--- src/rtl/tlp_arbiter_router.sv ---
// Strict-priority arbiter from four show-ahead input FIFOs to four class-routed output FIFOs,
// plus the RESET/INIT/IDLE/ACTIVE control FSM and threshold registers; pop in N, push in N+1.
module tlp_arbiter_router #(
  parameter int DATA_W    = 12,
  parameter int CLASS_LSB = 8
) (
  input  logic              clk,
  input  logic              reset,
  input  logic              init,
  input  logic [2:0]        Umbral_bajo,
  input  logic [2:0]        Umbral_alto,
  input  logic [DATA_W-1:0] data_in0,
  input  logic [DATA_W-1:0] data_in1,
  input  logic [DATA_W-1:0] data_in2,
  input  logic [DATA_W-1:0] data_in3,
  input  logic [3:0]        empty_in,
  input  logic [3:0]        almost_full_out,
  output logic [3:0]        pop_in,
  output logic [3:0]        push_out,
  output logic [DATA_W-1:0] data_out,
  output logic [2:0]        umbral_bajo_q,
  output logic [2:0]        umbral_alto_q,
  output logic [3:0]        state,
  output logic              idle
);

  typedef enum logic [3:0] {
    S_RESET  = 4'b0001,
    S_INIT   = 4'b0010,
    S_IDLE   = 4'b0100,
    S_ACTIVE = 4'b1000
  } state_t;

  state_t            r_state;
  state_t            w_next;
  logic [3:0]        r_push;
  logic [DATA_W-1:0] r_data;
  logic [2:0]        r_bajo;
  logic [2:0]        r_alto;

  logic [DATA_W-1:0] w_word [4];
  logic [1:0]        w_dest [4];
  logic [3:0]        w_elig;
  logic              w_grant;
  logic [1:0]        w_sel;

  assign w_word[0] = data_in0;
  assign w_word[1] = data_in1;
  assign w_word[2] = data_in2;
  assign w_word[3] = data_in3;

  // A blocked high-priority input is skipped rather than stalling the others.
  always_comb begin
    for (int i = 0; i < 4; i++) begin
      w_dest[i] = w_word[i][CLASS_LSB+1:CLASS_LSB];
      w_elig[i] = ~empty_in[i] & ~almost_full_out[w_dest[i]];
    end
  end

  always_comb begin
    w_grant = 1'b0;
    w_sel   = 2'd0;
    for (int i = 3; i >= 0; i--) begin
      if (w_elig[i]) begin
        w_grant = 1'b1;
        w_sel   = 2'(i);
      end
    end
    if (r_state != S_ACTIVE || reset) begin
      w_grant = 1'b0;
    end
  end

  assign pop_in = w_grant ? (4'b0001 << w_sel) : 4'b0000;

  always_comb begin
    w_next = r_state;
    unique case (r_state)
      S_RESET:  w_next = S_INIT;
      S_INIT:   if (!init) w_next = S_IDLE;
      S_IDLE: begin
        if (init)                  w_next = S_INIT;
        else if (empty_in != 4'hF) w_next = S_ACTIVE;
      end
      S_ACTIVE: begin
        if (init)                                 w_next = S_INIT;
        else if (empty_in == 4'hF && !w_grant)    w_next = S_IDLE;
      end
      default:  w_next = S_RESET;
    endcase
  end

  // The push for a grant taken on the edge into INIT still lands, so nothing is dropped.
  always_ff @(posedge clk) begin
    if (reset) begin
      r_state <= S_RESET;
      r_push  <= 4'b0000;
      r_data  <= '0;
      r_bajo  <= 3'd1;
      r_alto  <= 3'd6;
    end else begin
      r_state <= w_next;
      r_push  <= w_grant ? (4'b0001 << w_dest[w_sel]) : 4'b0000;
      if (w_grant) begin
        r_data <= w_word[w_sel];
      end
      if (r_state == S_INIT) begin
        r_bajo <= Umbral_bajo;
        r_alto <= Umbral_alto;
      end
    end
  end

  assign push_out      = r_push;
  assign data_out      = r_data;
  assign umbral_bajo_q = r_bajo;
  assign umbral_alto_q = r_alto;
  assign state         = r_state;
  assign idle          = (r_state == S_IDLE) && (empty_in == 4'hF);

endmodule

--- config.mk ---
export PLATFORM = asap7
export DESIGN_NAME = tlp_arbiter_router
export DESIGN_NICKNAME = d
export VERILOG_FILES = /design/src/rtl/tlp_arbiter_router.sv
export SDC_FILE = /design/constraint.sdc
export NUM_CORES = 1
export LEC_CHECK = 0
export BUFFER_PORTS_ARGS = -buffer_cell BUFx4_ASAP7_75t_R
export CORE_UTILIZATION = 37
export CORNER = TC
export CTS_CLUSTER_SIZE = 28
export DETAILED_ROUTE_END_ITERATION = 10
export PLACE_DENSITY_LB_ADDON = 0.2
export SLEW_MARGIN = 20
export SYNTH_ARGS = -nofsm -noshare
export SYNTH_HDL_FRONTEND = slang
export SYNTH_SLANG_ARGS = --single-unit
--- constraint.sdc ---
# times in ps, capacitances in fF
create_clock -name clk -period 450 [get_ports clk]
set_input_delay 22.5 -clock clk [delete_from_list [all_inputs] [get_ports clk]]
set_output_delay 22.5 -clock clk [all_outputs]
set_load 5 [all_outputs]
## After elaboration in Yosys (flattened, before gate mapping)

Cells that the tools add are included.

| word-level totals | value |
|---|---|
| ROM bits | 0 |
| word-level logic and storage cells | 72 |
| latch bits | 0 |
| input port bits | 65 |
| output and inout port bits | 31 |
| bits in writable memories | 0 |
| memories kept | 0 |
| register bits after elaboration | 26 |

| operators by class | value |
|---|---|
| add/subtract/negate cells | 0 |
| equal/unequal tests | 10 |
| shift operators | 2 |
| $mul | 0 |
| order comparisons | 5 |
| reductions and logical operators | 6 |
| muxes and demuxes | 30 |
| bitwise gates (word level) | 14 |
| divide/modulo/power cells | 0 |

Operators by type and width:

| kind | number |
|---|---|
| $bmux 12 s2 | 1 |
| $mux 12 | 2 |
| $mux 4 | 6 |
| $pmux 4 s4 | 1 |
| $lt 2x3->1 const B | 4 |
| $mux 2 | 6 |
| $mux 1 | 9 |
| $not 1->1 | 9 |
| $bmux 1 s2 | 4 |
| $eq 4x4->1 const B | 2 |
| $ne 4x4->1 const B | 2 |
| $shl 1x2->4 const A | 2 |
| $ne 3x3->1 const B | 2 |
| $and 1x1->1 | 4 |
| $bmux 2 s2 | 1 |
| $eq 4x1->1 const B | 1 |
| $eq 4x2->1 const B | 1 |
| $eq 4x3->1 const B | 1 |
| $ge 3x3->1 const B | 1 |
| $not 2->3 | 1 |
| $reduce_and 3->1 | 1 |
| $logic_and 1x1->1 | 2 |
| $ne 2x2->1 const B | 1 |
| $reduce_or 2->1 | 1 |
| 2 further kinds | 2 |

## Depth between registers and ports, before layout

Gate-level depths: netlist of run 1.

| logic depth | value |
|---|---|
| depth in word-level cells | 14 |
| depth in mapped cells | 7 |

## Worst setup path after synthesis of run 1

Ideal clock, no wire load.

| timing | value |
|---|---|
| path type | register -> register |
| start | register r_state[1] (netlist: state[1]) |
| end | register r_data[10] (netlist: data_out[10]) |
| stages on the path, launching flop included | 7 |
| path slack | 176.1 ps |
| data arrival time | 268.0 ps |
| cell sequence | DFFHQNx1 > INVx2 > OR3x1 > OR2x2 > BUFx5 > OR5x1 > OA22x2 |

| between the ends | value |
|---|---|
| word-level cells in the longest chain between the ends | 3 |

RTL lines:

| what | RTL line | source |
|---|---|---|
| start: declaration | 34 | `state_t r_state;` |
| start signal: assignment | 102 | `r_state <= w_next;` |
| $ne 4x4->1 | 69 | `if (r_state != S_ACTIVE \|\| reset) begin` |
| $logic_or 1x1->1 | 69 |  |
| $mux 1 | 69 |  |
| end signal: assignment | 105 | `r_data <= w_word[w_sel];` |
| end: declaration | 37 | `logic [DATA_W-1:0] r_data;` |

Every way passes these cells.
A chain may end at the register's enable or synchronous reset.

## Worst setup path in the final report of run 1

| timing | value |
|---|---|
| start | register r_state[2] (netlist: state[2]) |
| end | output pop_in[3] |

| between the ends | value |
|---|---|
| word-level cells in the longest chain between the ends | 4 |

RTL lines:

| what | RTL line | source |
|---|---|---|
| $ne 4x4->1 | 69 |  |
| $logic_or 1x1->1 | 69 |  |
| $mux 1 | 69 |  |
| $mux 4 | 74 | `assign pop_in = w_grant ? (4'b0001 << w_sel) : 4'b0000;` |
| end: declaration | 18 | `output logic [3:0] pop_in,` |

Every way passes these cells.

==> metrics.yaml, run 1 <==
worst_hold_path:
  min_path_cells: 2
  hold_path.class: "in2reg"
clock_network:
  cts_setup_buffers: 0
  cts_sinks: 26
  cts_tree: "done"
  clk_latency_ps: 53
  cts_buffer_depth: 2
  cts_resized: 0
  htreeDepth: 1
  cts_buffers: 3
  ctsHoldBuffers: 2
  path_clk_slew_ps: 49
  cts_root_buffer: "BUFx2"
route:
  routedWlPerCell_um: 1.89
  firstDrtPassIters: 4
  drt_iter0_drc: 93
  ant_nets: 0
  drc: 0
  totalWireLength_um: 770
  vias_per_cell: 6.65
  vias: 2713
worst_setup_path:
  crit_slowest_cell: "DFFHQNx1"
  path_depth: 5
  crit_buf_inv: 1
  criticalPathCategory: "reg2out"
  slowest_delay_ps: 92
  critPathMaxFanout: 9
  crit_chain: "NAND2x1 > OR3x1 > NOR2x1 > AND5x1 > BUFx4"
  critical_path_required_ps: 428
  critPathTopFamily: "simple AND/OR/NAND/NOR gates"
  cp-start-kind: "register"
  crit_arrival_ps: 317
  end_kind: "primary output"
  r2r_cells: 5
floorplan:
  pin_count: 96
  die_area_sq_um: 120
  start_util: 0.385
  dieWidth_um: 11.0
  die_y_um: 11.0
  core_area_sq_um: 77.0
  row_count: 32
yosys:
  ys_seq_area_frac: 0.256
  synthCells: 258
  syn_area_sq_um: 29.7
  ys_ff_latch: 26
  syn_nets: 323
  yosys_warnings: 1
  syn_area_per_cell_sq_um: 0.115
  ys_types: 38
place:
  gp_congestion: 0.528
  dp.cells: 400
  dp_hpwl_um: 594
  io_buffers: 95
global_routing:
  grt_pass1_vias: 2622
  grt_max_degree: 23
  overflow: 0
  grt_use_total: 0.0766
  grt_pass1_wl_um: 1210
pwr:
  comb_power_share: 0.395
  p_leak_uw: 0.0394
  sw_frac_of_total: 0.340
  p_per_area_mw_per_mm2: 4320
  p_int_uw: 115
  p_clk_frac: 0.175
  power_frac_seq: 0.430
  ir_worst_vdd_v: 0.00147
  netSwitchingPower_uw: 59.1
sta:
  fmax_mhz: 2940
  finalSetupViolCount: 0
  finalCritPeriodShare: 0.755
  slew_headroom: 0.582
  rsz0062_at_grt: "no"
  setup_tns_ps: 0
  drv_slew: 0
  fin_worst_skew_ps: 5.04
  period_needed_ps: 340
  hold_violations: 0
  worst_pin_slew_ps: 134
cells_and_area:
  layoutNonFillerInstCount: 408
  syn_to_final_growth_pct: 35.5
  drive_gt1_frac: 0.477
  finalNetCount: 410
  antennaDiodeCount: 0
status:
  status: "complete, no violations"
run:
  drv_cap: 0
==> per-stage QoR <==
step | utilization | cell area [sq um] | power (uW) | hold slack [ps] | worst slack (ps)
3_3_place_gp | 0.515 | 39.6 | 145 | 62.1 | 122
4_1_cts | 0.520 | 40.1 | 174 | 0.386 | 112
6_report | 0.522 | 40.2 | 174 | 3.87 | 110
2_1_floorplan | - | 29.7 | 125 | 33.1 | 176
3_5_place_dp | 0.515 | 39.6 | 146 | 61.4 | 120
5_1_grt | 0.522 | 40.2 | 179 | 2.74 | 98.4
==> synthesized netlist by cell type, drive strengths merged <==
cell type	instances	area, sq um
INV	37	1.63
DFFHQN	26	7.58
AO21	19	1.72
BUF	19	1.78
AND4	18	1.88
NOR2	18	1.63
AND2	17	1.49
AND3	16	1.41
AND5	15	1.75
NAND2	13	1.14
OR5	11	1.28
OA22	10	1.46
OA211	9	1.05
OR2	6	0.612
OR3	4	0.350
AOI21	3	0.350
AO32	2	0.233
AOI211	2	0.350
OA21	2	0.204
OAI21	2	0.233
OR4	2	0.219
XNOR2	2	0.321
AO211	1	0.233
AO31	1	0.233
AOI221	1	0.204
NOR3	1	0.160
OAI22	1	0.146
==> registers in the layout, indices dropped and copies added, names as in the netlist <==
signal         flops
data_out          12
state              4
umbral_alto_q      3
umbral_bajo_q      3
push_out           4
==> logic make-up (layout without fill, tap and decap cells) <==
family,after synthesis,in the layout,share of synthesized area
compound gates,53,53,0.216
xor+xnor,2,2,0.0108
buf+inv,56,142,0.115
flops,26,26,0.256
simple gates,121,121,0.402
==> worst paths after layout <==
kind | to | from | slack [ps]
max reg2reg | push_out[1] | state[2] | 149
min reg2reg | data_out[8] | data_out[8] | 67
max | pop_in[3] | state[2] | 110
min | state[2] | reset | 4
==> layer usage <==
layer	GRT usage	wire, um
M2	0.177	298
M3	0.139	335
M4	0.0206	79
M5	0.0393	56
M6	0	0
M7	0	0
==> worst reg2reg max path, stage by stage (launching register included) <==
cell and delay, ps:
DFFHQNx1 92, NAND2x1 24, OR3x1 45, OR2x2 51
NOR2x2 38, AND4x2 44
==> cell usage in the layout, fill, tap and decap left out, types with 9 or more instances in the layout <==
| master | count |
|---|---|
| BUFx4 | 95 |
| INVx1 | 36 |
| DFFHQNx1 | 26 |
| AND2x2 | 17 |
| NOR2x1 | 17 |
| AO21x1 | 15 |
| AND4x1 | 15 |
| AND3x1 | 15 |
| AND5x1 | 15 |
| NAND2x1 | 13 |
| OR5x1 | 11 |
| OA22x2 | 10 |
| OA211x2 | 9 |
==> area by class of cell <==
type / instances / area [sq um]
Sequential cell: 26 / 7.58
Fill cell: 429 / 36.8
Clock buffer: 3 / 0.219
Tap cell: 64 / 1.87
Multi-Input combinational cell: 176 / 18.7
Timing Repair Buffer: 101 / 10.2
Inverter: 37 / 1.63
Clock inverter: 1 / 0.0729
==> power by group through the flow <==
stage          registers, uW  clock network, uW  logic, uW
2_1_floorplan           76.3                  0       48.6
3_3_place_gp            77.8                  0       67.6
4_1_cts                 74.6               30.8       68.3
6_report                74.7               30.3       68.6
5_1_grt                 74.9               32.7       71.5
3_5_place_dp            77.8                  0       67.9
No activity file was read; power rests on OpenSTA's default activity.
==> run 2: changes to the inputs <==
==> constraint.sdc (replaced) <==
# times in ps, capacitances in fF
create_clock -name clk -period 300 [get_ports clk]
set_input_delay 15 -clock clk [delete_from_list [all_inputs] [get_ports clk]]
set_output_delay 15 -clock clk [all_outputs]
set_load 5 [all_outputs]
==> metrics.yaml, run 2 (same netlist as run 1, synthesis figures left out) <==
route:
  routed-wl-m3_um: 338  # +0.90%
  totalWireLength_um: 775  # +0.65%
  highest_layer: "M5"
  drc: 0  # unchanged
  vias_per_cell: 6.62  # -0.43%
  m2_length_um: 313  # +5.0%
  vias: 2794  # +3.0%
  drt_iter0_drc: 113  # +22%
  ant_nets: 0  # unchanged
  routedWlPerCell_um: 1.84  # -2.7%
  firstDrtPassIters: 4  # unchanged
  wl_m4_um: 75  # -5.1%
worst_setup_path:
  cp-start-kind: "register"
  crit_buf_inv: 1  # unchanged
  worstReg2RegEnd: "push_out[1]"
  endpoint: "pop_in[3]"
  critical_path_required_ps: 285  # -143 ps
  criticalPathCategory: "reg2out"
  end_kind: "primary output"
  critPathMaxFanout: 4  # -5
  startpoint: "state[2]"
  crit_chain: "NAND2x1 > OR3x1 > NOR2x1 > AND5x1 > BUFx4f"
  slowest_delay_ps: 65  # -27 ps
  r2r_cells: 5  # unchanged
  path_depth: 5  # unchanged
  crit_slowest_cell: "DFFHQNx1"
  timing.reg2reg.setup_slack_ps: 32  # -117 ps
  reg2reg_from: "state[2]"
  crit_arrival_ps: 274  # -43 ps
  critPathTopFamily: "simple AND/OR/NAND/NOR gates"
floorplan:
  core_area_sq_um: 77.0  # unchanged
  die_y_um: 11.0  # unchanged
  pin_count: 96  # unchanged
  row_count: 32  # unchanged
  start_util: 0.385  # unchanged
  dieWidth_um: 11.0  # unchanged
  die_area_sq_um: 120  # unchanged
sta:
  worst_pin_slew_ps: 110  # -23.2 ps
  finalCritPeriodShare: 0.964
  fmax_mhz: 3460
  slew_headroom: 0.655  # +0.0726
  setup_ws_ps: 10.9  # -99.2 ps
  fin_worst_skew_ps: 4.26  # -0.775 ps
  finalSetupViolCount: 0  # unchanged
  hold_violations: 0  # unchanged
  drv_slew: 0  # unchanged
  setup_tns_ps: 0  # unchanged
  rsz0062_at_grt: "no"
  period_needed_ps: 289
cells_and_area:
  drive_gt1_frac: 0.497  # +0.0205
  layout_common_cells: "BUFx4 (94), INVx1 (36), DFFHQNx1 (26), AND2x2 (17), NOR2x1 (17)"
  antennaDiodeCount: 0  # unchanged
  finalNetCount: 424  # +3.4%
  largest_reg_flops: 12  # unchanged
  layout_commonest_cell: "BUFx4"
  syn_to_final_growth_pct: 39.9
clock_network:
  cts_tree: "done"
  path_clk_slew_ps: 48  # about the same
  clk_latency_ps: 52  # about the same
  cts_sinks: 26  # unchanged
  cts_buffer_depth: 2  # unchanged
  htreeDepth: 1  # unchanged
  cts_buffers: 3  # unchanged
  cts_root_buffer: "BUFx2"
global_routing:
  overflow: 0  # unchanged
  grt_pass1_vias: 2629  # +0.27%
  grt_max_degree: 21  # -8.7%
  grt_use_total: 0.0768  # +0.000184
  grt_pass1_wl_um: 1220  # +0.66%
pwr:
  p_leak_uw: 0.0415  # +5.3%
  p_per_area_mw_per_mm2: 6450  # +49%
  ir_worst_vdd_v: 0.00159  # +8.1%
place:
  io_buffers: 95  # unchanged
  gp_congestion: 0.533  # +0.89%
  dp_hpwl_um: 614  # +3.4%
  pre_cts_slack_ps: 28.0  # -92.1 ps
worst_hold_path:
  worstHoldStart: "data_in0[1]"
  hold_path.class: "in2reg"
run:
  drv_cap: 0  # unchanged
status:
  status: "complete, no violations"
run 2: cell count changes in the layout (fill, tap and decap cells not counted), sizes merged:
cell	before	now
BUF	104	118
run 2: where the power goes:
group / internal [uW] / switching, uW / leakage [uW]
logic: 58.9 / 53.8 / 0.0356
clock network: 11.9 / 33.4 / 0.000281
registers: 107 / 2.30 / 0.00570
total: 178 / 89.6 / 0.0415
run 2: worst min-delay path by stage:
stage	to	cells after the start
2_1_floorplan	state[3]	2
3_3_place_gp	state[3]	3
3_5_place_dp	state[3]	3
4_1_cts	data_out[1]	3
5_1_grt	data_out[3]	3
6_report	data_out[1]	3
run 2: metal layers:
layer	vias up	track usage
M7	-	0
M6	0	0
M5	0	0.0338
M4	53	0.0249
M3	182	0.141
M2	1420	0.177
M1	1139	-
run 2: stage by stage:
stage                     instances  power, uW  area [sq um]  hold WS [ps]  utilization
after floorplan                 258        187          29.7          25.6            -
after global placement          412        225          40.7          53.5        0.529
after detailed placement        412        226          40.7          54.6        0.529
after CTS                       421        269          41.4          2.45        0.538
after global routing            422        276          41.5          1.35        0.539
final                           422        267          41.5          3.80        0.539
run 2: what timing repair did:
| item | in CTS | in global routing |
|---|---|---|
| resized for setup | 0 | 1 |
| endpoints found under the hold margin | 5 | 0 |
| setup buffers | 0 | 1 |
| setup endpoints to repair | 0 | 1 |
| hold buffers | 5 | 0 |
run 2: worst reg2reg max path, stage delays in order, from the launching register on:
cell	delay (ps)
DFFHQNx1	65
NAND2x1	16
OR3x1	42
OR2x2	51
NOR2x2	39
AND4x2	43
run 2: layout make-up:
cell class | count | area, sq um
clock buffers | 3 | 0.219
clock inverters | 1 | 0.0729
fillers | 480 | 35.5
inverters | 37 | 1.63
multi-input cells | 176 | 18.7
flip-flops and latches | 26 | 7.58
well taps | 64 | 1.87
repair buffers | 115 | 11.4
